<file path="src/rtl/div_16_pkg.sv">
// Shared constants, state encoding and helpers for the Q2.14 restoring divider.
// Imported by the interface, the step sub-module and the div_16 top.
package div_16_pkg;

    localparam int DATA_W   = 16;
    localparam int FRAC_W   = 14;
    localparam int DIV_ITER = DATA_W + FRAC_W;
    localparam int MAG_W    = DATA_W + 1;
    localparam int CNT_W    = $clog2(DIV_ITER);

    localparam logic [DATA_W-1:0] Q_MAX = 16'h7FFF;
    localparam logic [DATA_W-1:0] Q_MIN = 16'h8000;

    typedef enum logic [1:0] {
        DIV_IDLE = 2'd0,
        DIV_CALC = 2'd1,
        DIV_FIX  = 2'd2,
        DIV_DONE = 2'd3
    } div_state_t;

    typedef struct packed {
        logic [DATA_W-1:0] quot;
        logic              ovf;
    } sat_res_t;

    // One extra bit so that |-32768| = 32768 is representable as an unsigned magnitude.
    function automatic logic [MAG_W-1:0] abs_mag(input logic signed [DATA_W-1:0] v);
        logic signed [MAG_W-1:0] ext;
        ext = {v[DATA_W-1], v};
        return ext[MAG_W-1] ? MAG_W'(-ext) : MAG_W'(ext);
    endfunction

endpackage

</file>
<file path="src/rtl/div_16_if.sv">
// Start/done handshake and operand/result bundle between a requester and div_16.
interface div_16_if;
    import div_16_pkg::*;

    logic              start;
    logic [DATA_W-1:0] data_a;
    logic [DATA_W-1:0] data_b;
    logic              busy;
    logic              done;
    logic [DATA_W-1:0] quot_out;
    logic              ovf;
    logic              div_zero;

    modport master (
        output start, data_a, data_b,
        input  busy, done, quot_out, ovf, div_zero
    );

    modport slave (
        input  start, data_a, data_b,
        output busy, done, quot_out, ovf, div_zero
    );

endinterface

</file>
<file path="src/rtl/div_16_step.sv">
// One radix-2 restoring step: shift the next dividend bit into the partial remainder
// and subtract the divisor when it fits.
module div_16_step
    import div_16_pkg::*;
(
    input  logic [MAG_W-1:0] rem_in,
    input  logic             msb_in,
    input  logic [MAG_W-1:0] divisor,
    output logic [MAG_W-1:0] rem_out,
    output logic             qbit
);

    logic [MAG_W:0]   rem_sh;
    logic [MAG_W-1:0] diff;

    // rem_out < divisor always, so the truncated difference is exact when qbit=1.
    always_comb begin
        rem_sh  = {rem_in, msb_in};
        qbit    = (rem_sh >= {1'b0, divisor});
        diff    = rem_sh[MAG_W-1:0] - divisor;
        rem_out = qbit ? diff : rem_sh[MAG_W-1:0];
    end

endmodule

</file>
<file path="src/rtl/div_16.sv">
// Sequential signed Q2.14 divider: quot = trunc((a << 14) / b), one quotient bit per
// clock, saturated to Q2.14, fixed 32-cycle start-to-done latency.
module div_16
    import div_16_pkg::*;
(
    input  logic     clk,
    input  logic     reset,
    div_16_if.slave  bus
);

    div_state_t state_q, state_d;
    logic       accept;
    logic       busy;
    logic       last_iter;

    logic signed [DATA_W-1:0] a_s, b_s;
    logic [MAG_W-1:0]         a_mag, b_mag;

    logic [CNT_W-1:0]    iter_p0;
    logic                sign_q_p0;
    logic                sign_a_p0;
    logic [MAG_W-1:0]    divisor_p0;
    logic [MAG_W-1:0]    rem_p0;
    logic [DIV_ITER-1:0] dividend_p0;
    logic [DIV_ITER-1:0] quot_p0;

    logic [MAG_W-1:0] rem_nxt;
    logic             qbit;
    logic             div_zero_p0;
    sat_res_t         sat_p0;

    logic              vld_p1;
    logic [DATA_W-1:0] quot_out_p1;
    logic              ovf_p1;
    logic              div_zero_p1;

    function automatic sat_res_t saturate(
        input logic [DIV_ITER-1:0] mag,
        input logic                neg,
        input logic                dz,
        input logic                sign_a
    );
        sat_res_t r;
        r.ovf  = 1'b0;
        r.quot = '0;
        if (dz) begin
            r.quot = sign_a ? Q_MIN : Q_MAX;
        end else if (!neg) begin
            if (mag > DIV_ITER'(Q_MAX)) begin
                r.quot = Q_MAX;
                r.ovf  = 1'b1;
            end else begin
                r.quot = mag[DATA_W-1:0];
            end
        end else begin
            // Negative side reaches one further: magnitude 32768 maps exactly to 0x8000.
            if (mag > DIV_ITER'(Q_MIN)) begin
                r.quot = Q_MIN;
                r.ovf  = 1'b1;
            end else begin
                r.quot = DATA_W'(~mag[DATA_W-1:0] + 1'b1);
            end
        end
        return r;
    endfunction

    assign a_s       = $signed(bus.data_a);
    assign b_s       = $signed(bus.data_b);
    assign a_mag     = abs_mag(a_s);
    assign b_mag     = abs_mag(b_s);
    assign last_iter = (iter_p0 == CNT_W'(DIV_ITER - 1));

    always_comb begin
        state_d = state_q;
        accept  = 1'b0;
        busy    = 1'b0;
        case (state_q)
            DIV_IDLE: begin
                if (bus.start) begin
                    accept  = 1'b1;
                    state_d = DIV_CALC;
                end
            end
            DIV_CALC: begin
                busy = 1'b1;
                if (last_iter) begin
                    state_d = DIV_FIX;
                end
            end
            DIV_FIX: begin
                busy    = 1'b1;
                state_d = DIV_DONE;
            end
            DIV_DONE: begin
                if (bus.start) begin
                    accept  = 1'b1;
                    state_d = DIV_CALC;
                end else begin
                    state_d = DIV_IDLE;
                end
            end
            default: state_d = DIV_IDLE;
        endcase
    end

    always_ff @(posedge clk) begin
        if (reset) begin
            state_q <= DIV_IDLE;
            iter_p0 <= '0;
        end else begin
            state_q <= state_d;
            if (accept) begin
                iter_p0 <= '0;
            end else if (state_q == DIV_CALC) begin
                iter_p0 <= iter_p0 + 1'b1;
            end
        end
    end

    // Stage p0: operand capture and the iterative remainder/quotient datapath.
    always_ff @(posedge clk) begin
        if (accept) begin
            sign_q_p0   <= a_s[DATA_W-1] ^ b_s[DATA_W-1];
            sign_a_p0   <= a_s[DATA_W-1];
            divisor_p0  <= b_mag;
            dividend_p0 <= DIV_ITER'({a_mag, {FRAC_W{1'b0}}});
            rem_p0      <= '0;
            quot_p0     <= '0;
        end else if (state_q == DIV_CALC) begin
            rem_p0      <= rem_nxt;
            dividend_p0 <= dividend_p0 << 1;
            quot_p0     <= {quot_p0[DIV_ITER-2:0], qbit};
        end
    end

    div_16_step u_step (
        .rem_in  (rem_p0),
        .msb_in  (dividend_p0[DIV_ITER-1]),
        .divisor (divisor_p0),
        .rem_out (rem_nxt),
        .qbit    (qbit)
    );

    assign div_zero_p0 = (divisor_p0 == '0);
    assign sat_p0      = saturate(quot_p0, sign_q_p0, div_zero_p0, sign_a_p0);

    // Stage p1: result registers, loaded once in FIX and held until the next result.
    always_ff @(posedge clk) begin
        if (reset) begin
            vld_p1      <= 1'b0;
            quot_out_p1 <= '0;
            ovf_p1      <= 1'b0;
            div_zero_p1 <= 1'b0;
        end else begin
            vld_p1 <= (state_q == DIV_FIX);
            if (state_q == DIV_FIX) begin
                quot_out_p1 <= sat_p0.quot;
                ovf_p1      <= sat_p0.ovf;
                div_zero_p1 <= div_zero_p0;
            end
        end
    end

    assign bus.busy     = busy;
    assign bus.done     = vld_p1;
    assign bus.quot_out = quot_out_p1;
    assign bus.ovf      = ovf_p1;
    assign bus.div_zero = div_zero_p1;

endmodule

</file>
<file path="src/flat_wrapper.sv">
// flat-port wrapper written by rule: the top's interface ports become plain ports
module div_16_flat import div_16_pkg::*;
  (clk, reset, bus_start, bus_data_a, bus_data_b, bus_busy, bus_done, bus_quot_out, bus_ovf, bus_div_zero);
  div_16_if bus_i ();
  input  logic clk;
  input  logic reset;
  input wire logic [$bits(bus_i.start)-1:0] bus_start;
  input wire logic [$bits(bus_i.data_a)-1:0] bus_data_a;
  input wire logic [$bits(bus_i.data_b)-1:0] bus_data_b;
  output wire logic [$bits(bus_i.busy)-1:0] bus_busy;
  output wire logic [$bits(bus_i.done)-1:0] bus_done;
  output wire logic [$bits(bus_i.quot_out)-1:0] bus_quot_out;
  output wire logic [$bits(bus_i.ovf)-1:0] bus_ovf;
  output wire logic [$bits(bus_i.div_zero)-1:0] bus_div_zero;
  assign bus_i.start = bus_start;
  assign bus_i.data_a = bus_data_a;
  assign bus_i.data_b = bus_data_b;
  assign bus_busy = bus_i.busy;
  assign bus_done = bus_i.done;
  assign bus_quot_out = bus_i.quot_out;
  assign bus_ovf = bus_i.ovf;
  assign bus_div_zero = bus_i.div_zero;
  div_16 u_core (.clk(clk), .reset(reset), .bus(bus_i));
endmodule
</file>
<file path="config.mk">
export PLATFORM = ihp-sg13g2
export DESIGN_NAME = div_16_flat
export DESIGN_NICKNAME = d
export VERILOG_FILES = /design/src/rtl/div_16_pkg.sv /design/src/rtl/div_16_if.sv /design/src/rtl/div_16_step.sv /design/src/rtl/div_16.sv /design/src/flat_wrapper.sv
export SDC_FILE = /design/constraint.sdc
export NUM_CORES = 1
export LEC_CHECK = 0
export BUFFER_PORTS_ARGS = -buffer_cell sg13g2_buf_2
export CAP_MARGIN = 20
export CORE_AREA = 24 24 169 244
export DETAILED_ROUTE_END_ITERATION = 12
export DIE_AREA = 0 0 193 268
export GPL_ROUTABILITY_DRIVEN = 0
export HOLD_SLACK_MARGIN = 0.06
export PLACE_DENSITY = 0.64
export SETUP_SLACK_MARGIN = 0.2
export SYNTH_ARGS = -nofsm -noshare
export SYNTH_HDL_FRONTEND = slang
export SYNTH_SLANG_ARGS = --single-unit
</file>
<file path="constraint.sdc">
create_clock -name clk -period 2 [get_ports clk]
set_input_delay 0.1 -clock clk [delete_from_list [all_inputs] [get_ports clk]]
set_output_delay 0.1 -clock clk [all_outputs]
set_load 0.005 [all_outputs]
</file>
==> results of run 1 <==
-- per-stage QoR --
stage / std cells / worst slack, ps / setup TNS [ps] / power, mW / hold slack, ps
finish: 1089 / 124.7 / 0 / 7.487 / 85.26
global route: 1089 / -38.32 / -189.2 / 7.845 / 83.27
CTS: 1071 / 133.9 / 0 / 7.384 / 60.89
detailed placement: 1008 / 25.48 / 0 / 5.392 / 258.7
global placement: 1008 / 35.05 / 0 / 5.370 / 256.3
floorplan: 919 / 191.1 / 0 / 5.032 / 210.3
-- worst max path at each step --
| stage | start | endpoint | slack (ps) |
|---|---|---|---|
| after floorplan | u_core.divisor_p0[0]$_DFFE_PP_ | u_core.rem_p0[4]$_SDFFE_PP0P_ | 190 |
| after global placement | u_core.quot_p0[3]$_SDFFE_PP0P_ | u_core.bus.quot_out[9]$_SDFFE_PP0P_ | 40 |
| after detailed placement | u_core.quot_p0[3]$_SDFFE_PP0P_ | u_core.bus.quot_out[9]$_SDFFE_PP0P_ | 30 |
| after CTS | u_core.divisor_p0[6]$_DFFE_PP_ | u_core.rem_p0[6]$_SDFFE_PP0P_ | 130 |
| after global routing | u_core.divisor_p0[6]$_DFFE_PP_ | u_core.rem_p0[6]$_SDFFE_PP0P_ | -40 |
| final | u_core.divisor_p0[6]$_DFFE_PP_ | u_core.rem_p0[5]$_SDFFE_PP0P_ | 120 |
-- repair_timing --
action                                  CTS  global route
gates resized for setup                  14            24
endpoints found under the setup margin   28            40
setup buffers                            11            18
hold endpoints to repair                 35             0
hold buffers                             31             0
pin swaps                                22            31
-- where the power goes --
part | switching (mW) | internal, mW | total (mW)
Clock | 0.644 | 1.20 | 1.85
Combinational | 1.11 | 1.06 | 2.17
Sequential | 0.173 | 3.30 | 3.47
Total | 1.92 | 5.56 | 7.49
-- metal layers --
metal / vias up / track usage [%] / wire length (µm)
Metal3: 189 / 8.341 / 8736
Metal4: 4 / 0.2534 / 1010
Metal2: 2695 / 16.65 / 13550
Metal1: 3337 / - / -
Metal5: - / 0 / 15
-- critical path, delay by kind of cell, from the launching register on --
| kind | cells | cell delay [ps] |
|---|---|---|
| AOI/OAI and AO/OA | 3 | 410 |
| and+or+nand+nor | 6 | 700 |
| xor gates and xnor gates | 1 | 140 |
| buffers and inverters | 3 | 310 |
| DFF | 1 | 190 |
-- registers in the layout, indices dropped and copies added, names as in the netlist --
name	cells
u_core.sign_q_p0	1
u_core.sign_a_p0	1
u_core.quot_p0	30
u_core.bus.done	1
u_core.state_q	2
u_core.divisor_p0	17
u_core.rem_p0	17
u_core.dividend_p0	16
u_core.bus.ovf	1
u_core.bus.quot_out	16
u_core.bus.div_zero	1
u_core.iter_p0	5
-- cells by family (layout without fill, tap and decap cells) --
family                    Yosys count  count (layout)  synth area share [%]
AOI/OAI and AO/OA                 198             198                 16.52
xor gates and xnor gates           50              50                 6.003
buffers and inverters              96             266                 6.468
DFF                               108             108                 43.76
muxes                              15              15                 2.251
other                               1             108               0.06003
and+or+nand+nor                   344             344                 24.94
-- cell usage after synthesis, types with 6 or more instances --
library cell,n,area share (%)
and2_1,9,0.68
a22oi_1,8,0.72
nand3b_1,6,0.63
buf_1,50,3.0
a221oi_1,27,3.2
nor3_1,26,2.0
a21oi_1,56,4.2
a21o_1,8,0.84
nand3_1,48,3.6
dfrbpq_1,108,44
o21ai_1,97,7.3
inv_1,34,1.5
nor2_1,30,1.8
mux2_1,15,2.3
nor4_1,8,0.72
nor2b_1,22,1.7
xor2_1,24,2.9
or4_1,7,0.84
nand2_1,114,6.8
or2_1,15,1.1
nand4_1,10,0.90
xnor2_1,26,3.1
nand2b_1,37,2.8
-- cell type report --
cell class / count / area, µm² / area share [%]
clock buffers: 17 / 749.3 / 4.927
clock inverters: 4 / 21.77 / 0.1432
inverters: 34 / 185.1 / 1.217
multi-input cells: 607 / 6113 / 40.19
flip-flops and latches: 108 / 5305 / 34.88
tie cells: 108 / 783.8 / 5.154
repair buffers: 211 / 2050 / 13.48
==> results.py, run 1 <==
metrics = {
    "status": {
        "outcome": "finished with violations",
        "violations": "max-fanout violations",
    },
    "flow_run": {
        "maxCapViolations": 0,
    },
    "timing": {
        "drv_fanout": 1,
        "hold_viol_final": 0,
        "skew_ps": 9.115,
        "rsz0062_at_grt": "yes",
        "finalSetupViolCount": 0,
        "finalMaxSlewViolations": 0,
        "slew_headroom_pct": 85.75,
        "finalCritPeriodShare_pct": 93.76,
        "min_period_ps": 1875,
        "fmax_ghz": 0.5333,
        "worst_pin_slew_ps": 357.3,
    },
    "layout": {
        "nets": 1122,
        "drive_gt1_share_pct": 10.65,
        "antenna_cells": 0,
        "final_util_pct": 48.69,
        "final_common_cell": "nand2_1",
        "final_cell_mix": "nand2_1 (114), buf_1 (108), tiehi (108)",
        "fillers": 1843,
        "area_delta_synth_final_pct": 25.78,
        "final_area_um2": 15210,
    },
    "global_route": {
        "antenna_found_initial": 0,
        "grt_pass1_wl_mm": 37.68,
        "globalRoute.totalOverflow": 0,
        "grt_usage_pct": 6.097,
        "grt_max_degree": 17,
        "grt_pass1_vias": 6037,
    },
    "critical_path": {
        "crit_arrival_ps": 2050,
        "r2r_cells": 13,
        "critPathMaxStageDelay_ps": 190,
        "start_kind": "flop",
        "reg2reg_to": "u_core.rem_p0[5]$_SDFFE_PP0P_",
        "cp.required_ps": 2180,
        "cp_cell_sequence": "xnor2_1 > nand4_1 > buf_2 > nor3_2 > a221oi_1 > a22oi_1 > or4_1 > nand3_1 > buf_1 > a21o_2 > buf_8 > or4_1 > nand3_1",
        "worst-r2r-setup-slack_ps": 120,
        "crit_fanout": 5,
        "cp_slowest_cell": "dfrbpq_2",
        "r2r-start": "u_core.divisor_p0[6]$_DFFE_PP_",
        "cp-end-kind": "flop",
        "worstSetupPathType": "reg2reg",
    },
    "synthesis": {
        "ys_ff_latch": 108,
        "yosysWarningCount": 1,
        "yosysSeqAreaShare_pct": 43.76,
        "avgSynthCellArea_um2": 14.89,
        "syn_inst": 812,
        "synthFlopType": "dfrbpq_1",
        "synth_area_um2": 12090,
        "synth_cell_types": 36,
    },
    "clock_tree": {
        "cts_tree": "done",
        "clkLatencyLatePin_ps": 300,
        "numCtsBuffers": 17,
        "htreeDepth": 4,
        "cts_sinks": 108,
        "clk_path_buf_depth": 2,
        "clk_pin_slew_ps": 30,
        "cts_root_buf": "buf_8",
    },
    "hold_path": {
        "min_from": "bus_data_b[6]",
        "whs_path_depth": 3,
        "holdCritPathClass": "in2reg",
        "hold_end": "u_core.divisor_p0[6]$_DFFE_PP_",
    },
    "floorplanning": {
        "core-area_um2": 31230,
        "n_tap_cell": 0,
        "fp-row-count": 57,
        "dieArea_um2": 51720,
        "die_w_um": 193,
        "io_pins": 55,
        "start_util_pct": 38.71,
        "die_h_um": 268,
    },
    "place": {
        "post-dp-hpwl_mm": 17.50,
        "numPortBuffers": 54,
        "place_area_um2": 13500,
    },
    "route": {
        "remaining_drc_errors": 0,
        "wl_mm": 23.31,
        "via_count": 6225,
        "vias_per_cell": 5.716,
        "drt_iter0_markers": 406,
        "wl_per_cell_um": 21.41,
        "postRouteAntennaNets": 0,
        "drt_pass1_iterations": 5,
    },
    "power_and_ir_drop": {
        "ir_drop_v": 0.006719,
        "power_density_nw_per_um2": 492.3,
        "p_leak_nw": 1087,
    },
}
Power figures use the tool's default switching activity.
==> run 2, diff against run 1 <==
--- a/config.mk
+++ b/config.mk
@@ -7,13 +7,16 @@
 export LEC_CHECK = 0
 export BUFFER_PORTS_ARGS = -buffer_cell sg13g2_buf_2
 export CAP_MARGIN = 20
-export CORE_AREA = 24 24 169 244
+export CELL_PAD_IN_SITES_DETAIL_PLACEMENT = 1
+export CELL_PAD_IN_SITES_GLOBAL_PLACEMENT = 2
+export CORE_AREA = 24 24 202 205
 export DETAILED_ROUTE_END_ITERATION = 12
-export DIE_AREA = 0 0 193 268
+export DIE_AREA = 0 0 226 229
 export GPL_ROUTABILITY_DRIVEN = 0
 export HOLD_SLACK_MARGIN = 0.06
-export PLACE_DENSITY = 0.64
+export PLACE_DENSITY = 0.87
 export SETUP_SLACK_MARGIN = 0.2
+export SLEW_MARGIN = 20
 export SYNTH_ARGS = -nofsm -noshare
 export SYNTH_HDL_FRONTEND = slang
 export SYNTH_SLANG_ARGS = --single-unit
==> results.py, run 2 (synthesis results as in run 1) <==
metrics = {
    "status": {
        "outcome": "finished with violations",
        "violations": "max-fanout violations",
    },
    "layout": {
        "antenna_cells": 0,
        "final_common_cell": "nand2_1",
        "largest-register": "u_core.quot_p0",
        "reg_top3": "u_core.quot_p0: 30 flops, u_core.divisor_p0: 17 flops, u_core.rem_p0: 17 flops",
        "final_cell_mix": "nand2_1 (114), tiehi (108), buf_1 (104)",
        "drive_gt1_share_pct": 11.63,
        "largest_reg_flops": 30,
        "area_delta_synth_final_pct": 25.75,
        "nets": 1116,
        "final_area_um2": 15200,
    },
    "timing": {
        "skew_ps": 6.824,
        "finalCritPeriodShare_pct": 92.57,
        "finalSetupViolCount": 0,
        "worst_pin_slew_ps": 338.1,
        "hold_viol_final": 0,
        "min_period_ps": 1851,
        "tns_ps": 0,
        "slew_headroom_pct": 86.51,
        "finalMaxSlewViolations": 0,
        "fmax_ghz": 0.5401,
        "rsz0062_at_grt": "yes",
        "drv_fanout": 1,
    },
    "critical_path": {
        "critPathMaxStageDelay_ps": 230,
        "cp.required_ps": 2170,
        "start_kind": "flop",
        "crit_family": "simple AND/OR/NAND/NOR gates",
        "crit_fanout": 6,
        "r2r_cells": 12,
        "cp_cell_sequence": "nand2b_2 > nand3_1 > nand4_1 > a221oi_1 > a22oi_1 > or4_1 > nand3_1 > buf_2 > buf_1 > a221oi_1 > xnor2_1 > o21ai_1",
        "worstSetupPathType": "reg2reg",
        "cp.depth": 12,
        "critPathBufInv": 2,
        "crit_arrival_ps": 2020,
        "cp_slowest_cell": "a221oi_1",
        "cp-end-kind": "flop",
    },
    "place": {
        "post-dp-hpwl_mm": 18.46,
        "numPortBuffers": 54,
        "place_area_um2": 13410,
    },
    "clock_tree": {
        "clkLatencyLatePin_ps": 300,
        "clk_pin_slew_ps": 30,
        "cts_root_buf": "buf_8",
        "cts_sinks": 108,
        "cts_tree": "done",
        "htreeDepth": 4,
        "numCtsBuffers": 17,
        "clk_path_buf_depth": 2,
    },
    "power_and_ir_drop": {
        "ir_drop_v": 0.01346,
        "p_leak_nw": 1005,
        "power_density_nw_per_um2": 493.1,
    },
    "global_route": {
        "antenna_found_initial": 0,
        "globalRoute.totalOverflow": 0,
        "grt_pass1_wl_mm": 39.32,
        "grt_pass1_vias": 6414,
        "grt_usage_pct": 6.375,
        "grt_max_degree": 17,
    },
    "floorplanning": {
        "die_w_um": 226,
        "fp-row-count": 47,
        "io_pins": 55,
        "n_tap_cell": 0,
        "start_util_pct": 38.32,
        "die_h_um": 229,
        "dieArea_um2": 51750,
        "core-area_um2": 31550,
    },
    "flow_run": {
        "maxCapViolations": 0,
    },
    "route": {
        "via_count": 6069,
        "wl_mm": 24.69,
        "vias_per_cell": 5.604,
        "postRouteAntennaNets": 0,
        "drt_pass1_iterations": 4,
        "drt_iter0_markers": 214,
        "wl_per_cell_um": 22.80,
        "remaining_drc_errors": 0,
    },
    "hold_path": {
        "holdCritPathClass": "in2reg",
        "whs_path_depth": 3,
    },
}
==> run 2: cell count changes in the layout (fill, tap and decap cells not counted), moves of 3 or more <==
cell and delta:
a21oi_1 -4, a21oi_2 +4, buf_1 -4, buf_2 -3, dfrbpq_1 -7, dfrbpq_2 +7
nand2b_1 -3, nand2b_2 +3, nor4_1 +3, nor4_2 -3
==> run 2: worst reg2reg max path: stages, from the launching register on <==
cell and delay (ps):
dfrbpq_2 200, nand2b_2 120, nand3_1 90, nand4_1 160, a221oi_1 230, a22oi_1 160, or4_1 210, nand3_1 60
buf_2 110, buf_1 80, a221oi_1 90, xnor2_1 120, o21ai_1 80
==> run 2: area by class of cell <==
type / instances / area (µm²)
timing repair buffer: 205 / 2019
clock inverter: 4 / 21.77
tie: 108 / 783.8
fill: 2228 / 16350
inverter: 34 / 186.9
multi-input combinational: 607 / 6125
sequential: 108 / 5318
clock buffer: 17 / 749.3
==> run 2: path summary, 6_finish.rpt <==
check | slack [ps] | startpoint | to
setup / recovery | 150 | u_core.rem_p0[1]$_SDFFE_PP0P_ | u_core.rem_p0[4]$_SDFFE_PP0P_
hold / removal | 70 | bus_data_a[12] | u_core.dividend_p0[26]$_DFFE_PP_
setup reg to reg | 150 | u_core.rem_p0[1]$_SDFFE_PP0P_ | u_core.rem_p0[4]$_SDFFE_PP0P_
hold reg to reg | 290 | u_core.dividend_p0[14]$_SDFFCE_PN0P_ | u_core.dividend_p0[14]$_SDFFCE_PN0P_
==> run 2: metrics by stage <==
stage          setup WS (ps)  power (mW)  hold slack [ps]  cells  utilization, %
4_1_cts                195.5       7.328            60.53   1063           47.07
3_5_place_dp           50.55       5.360            263.3    996           42.49
6_report               148.6       7.497            71.46   1083           48.19
3_3_place_gp           92.62       5.311            259.8    996           42.49
2_1_floorplan          191.1       5.032            210.3    919               -
5_1_grt                6.021       7.889            63.08   1083           48.19
==> run 2: power by group <==
| group | internal, mW | switching [mW] | total [mW] |
|---|---|---|---|
| Combinational | 1.04 | 1.10 | 2.15 |
| Sequential | 3.31 | 0.199 | 3.51 |
| Clock | 1.20 | 0.639 | 1.84 |
==> run 2: routing by layer <==
metal / up-vias / global-route usage (%) / wire length [µm] / share of wire, %
Metal5: - / 0 / 24 / 0.097
Metal4: 2 / 0 / 330 / 1.3
Metal3: 59 / 9.822 / 10440 / 42
Metal2: 2675 / 16.44 / 13900 / 56
Metal1: 3333 / - / - / -
==> run 2: what timing repair did <==
action / in CTS / in global routing
pin swaps: 12 / 44
gates resized for setup: 15 / 35
setup endpoints to repair: 27 / 35
endpoints found under the hold margin: 34 / 0
setup buffers: 14 / 20
hold buffers: 32 / 0
==> run 3, diff against run 2 <==
--- a/config.mk
+++ b/config.mk
@@ -9,14 +9,14 @@
 export CAP_MARGIN = 20
 export CELL_PAD_IN_SITES_DETAIL_PLACEMENT = 1
 export CELL_PAD_IN_SITES_GLOBAL_PLACEMENT = 2
-export CORE_AREA = 24 24 202 205
+export CORE_AREA = 20 20 198 201
 export DETAILED_ROUTE_END_ITERATION = 12
-export DIE_AREA = 0 0 226 229
+export DIE_AREA = 0 0 218 221
 export GPL_ROUTABILITY_DRIVEN = 0
 export HOLD_SLACK_MARGIN = 0.06
 export PLACE_DENSITY = 0.87
 export SETUP_SLACK_MARGIN = 0.2
-export SLEW_MARGIN = 20
+export SLEW_MARGIN = 40
 export SYNTH_ARGS = -nofsm -noshare
 export SYNTH_HDL_FRONTEND = slang
 export SYNTH_SLANG_ARGS = --single-unit
==> results.py, run 3 (synthesis results as in run 1) <==
metrics = {
    "global_route": {
        "antenna_found_initial": 0,
        "grt_pass1_vias": 6443,
        "grt_max_degree": 17,
        "globalRoute.totalOverflow": 0,
        "grt_pass1_wl_mm": 39.98,
        "grt_usage_pct": 6.904,
    },
    "timing": {
        "min_period_ps": 1850,
        "rsz0062_at_grt": "yes",
        "drv_fanout": 1,
        "layout_setup_ws_ps": 150.1,
        "fmax_ghz": 0.5406,
        "worst_pin_slew_ps": 346.6,
        "finalSetupViolCount": 0,
        "worst_hold_slack_ps": 99.46,
        "finalMaxSlewViolations": 0,
        "hold_viol_final": 0,
        "skew_ps": 13.33,
        "slew_headroom_pct": 86.18,
        "finalCritPeriodShare_pct": 92.49,
    },
    "status": {
        "outcome": "finished with violations",
        "violations": "max-fanout violations",
    },
    "layout": {
        "final_cell_mix": "nand2_1 (114), tiehi (108), buf_1 (107)",
        "antenna_cells": 0,
        "fillers": 2240,
        "nets": 1120,
        "final_area_um2": 15270,
        "regArea_um2": 5320,
        "multiInputGateArea_um2": 6160,
        "largest-register": "u_core.quot_p0",
        "largest_reg_flops": 30,
        "final_common_cell": "nand2_1",
        "drive_gt1_share_pct": 12.14,
        "area_delta_synth_final_pct": 26.31,
        "reg_top3": "u_core.quot_p0: 30 flops, u_core.divisor_p0: 17 flops, u_core.rem_p0: 17 flops",
    },
    "critical_path": {
        "cp.depth": 13,
        "r2r-start": "u_core.rem_p0[1]$_SDFFE_PP0P_",
        "crit_family": "simple AND/OR/NAND/NOR gates",
        "cp.required_ps": 2170,
        "reg2reg_to": "u_core.rem_p0[14]$_SDFFE_PP0P_",
        "critPathMaxStageDelay_ps": 250,
        "crit_fanout": 5,
        "cp-end-kind": "flop",
        "worst-r2r-setup-slack_ps": 150,
        "cp_cell_sequence": "nand2b_2 > nand3_1 > nand4_1 > a221oi_1 > a22oi_1 > buf_1 > buf_1 > buf_2 > nor3_2 > nor3_2 > xor2_1 > or4_1 > nand3_1",
        "crit_arrival_ps": 2020,
        "start_kind": "flop",
        "worstSetupPathType": "reg2reg",
        "cp_slowest_cell": "a221oi_1",
        "critPathBufInv": 3,
        "r2r_cells": 13,
    },
    "hold_path": {
        "hold_end": "u_core.dividend_p0[15]$_DFFE_PP_",
        "min_from": "bus_data_a[1]",
        "holdCritPathClass": "in2reg",
        "whs_path_depth": 4,
    },
    "place": {
        "post-dp-hpwl_mm": 18.61,
        "numPortBuffers": 54,
        "place_area_um2": 13400,
        "dpl_worst_slack_ps": -23.51,
    },
    "floorplanning": {
        "die_w_um": 218,
        "dieArea_um2": 48180,
        "die_h_um": 221,
        "n_tap_cell": 0,
        "fp-row-count": 47,
        "core-area_um2": 31550,
        "io_pins": 55,
        "start_util_pct": 38.32,
    },
    "route": {
        "remaining_drc_errors": 0,
        "wl_per_cell_um": 23.08,
        "via_count": 6076,
        "drt_pass1_iterations": 4,
        "drt_iter0_markers": 276,
        "postRouteAntennaNets": 0,
        "vias_per_cell": 5.590,
        "wl_mm": 25.09,
    },
    "power_and_ir_drop": {
        "p_leak_nw": 1000,
        "p_total_mw": 7.541,
        "power_density_nw_per_um2": 493.8,
        "ir_drop_v": 0.007792,
    },
    "clock_tree": {
        "clk_path_buf_depth": 2,
        "clkLatencyLatePin_ps": 300,
        "clk_pin_slew_ps": 30,
        "cts_tree": "done",
        "cts_root_buf": "buf_8",
        "cts_sinks": 108,
        "numCtsBuffers": 17,
        "htreeDepth": 4,
    },
    "flow_run": {
        "maxCapViolations": 0,
    },
}
==> run 3: how the worst max path moves through the flow <==
stage / startpoint / slack, ps / to
after floorplan: u_core.divisor_p0[0]$_DFFE_PP_ / 190 / u_core.rem_p0[4]$_SDFFE_PP0P_
after global placement: u_core.quot_p0[10]$_SDFFE_PP0P_ / -20 / u_core.bus.quot_out[9]$_SDFFE_PP0P_
after detailed placement: u_core.quot_p0[10]$_SDFFE_PP0P_ / -20 / u_core.bus.quot_out[9]$_SDFFE_PP0P_
after CTS: u_core.divisor_p0[8]$_DFFE_PP_ / 130 / u_core.rem_p0[9]$_SDFFE_PP0P_
after global routing: u_core.rem_p0[5]$_SDFFE_PP0P_ / -40 / u_core.rem_p0[9]$_SDFFE_PP0P_
final: u_core.rem_p0[1]$_SDFFE_PP0P_ / 150 / u_core.rem_p0[14]$_SDFFE_PP0P_
==> run 3: metrics by stage <==
stage	utilization (%)	instances	setup TNS [ps]
2_1_floorplan	-	919	0
3_3_place_gp	42.48	999	-17.74
3_5_place_dp	42.48	999	-44.30
4_1_cts	47.20	1063	0
5_1_grt	48.40	1087	-63.28
6_report	48.40	1087	0
==> run 3: report_power, final <==
part | switching, mW | total, mW | internal, mW
combinational | 1.13 | 2.21 | 1.08
clock | 0.629 | 1.83 | 1.20
sequential | 0.191 | 3.50 | 3.31
==> run 3: routing by layer <==
metal   vias to the layer above  share of wire (%)  global-route usage, %  wire length, µm
Metal1                     3325                  -                      -                -
Metal2                     2686                 57                  18.36            14190
Metal3                       63                 41                  10.24            10390
Metal4                        2                2.0                      0              508
Metal5                        -             0.0040                      0                1
==> run 3: final cells by class <==
cell class,count,share of cell area [%]
Timing Repair Buffer,209,13.44
Multi-Input combinational cell,607,40.34
Sequential cell,108,34.83
Clock inverter,4,0.1426
Tie cell,108,5.132
Inverter,34,1.212
Clock buffer,17,4.907
==> run 3: tightest hold or removal path: stages <==
cell	delay (ps)
buf_2	80
xnor2_1	90
nand2_1	50
o21ai_1	40
==> run 3: repair_timing <==
action                                  in CTS  in global routing
hold buffers                                32                  0
endpoints found under the setup margin      28                 36
pin swaps                                   19                 45
endpoints found under the hold margin       38                  0
resized for setup                           20                 35
setup buffers                               11                 24
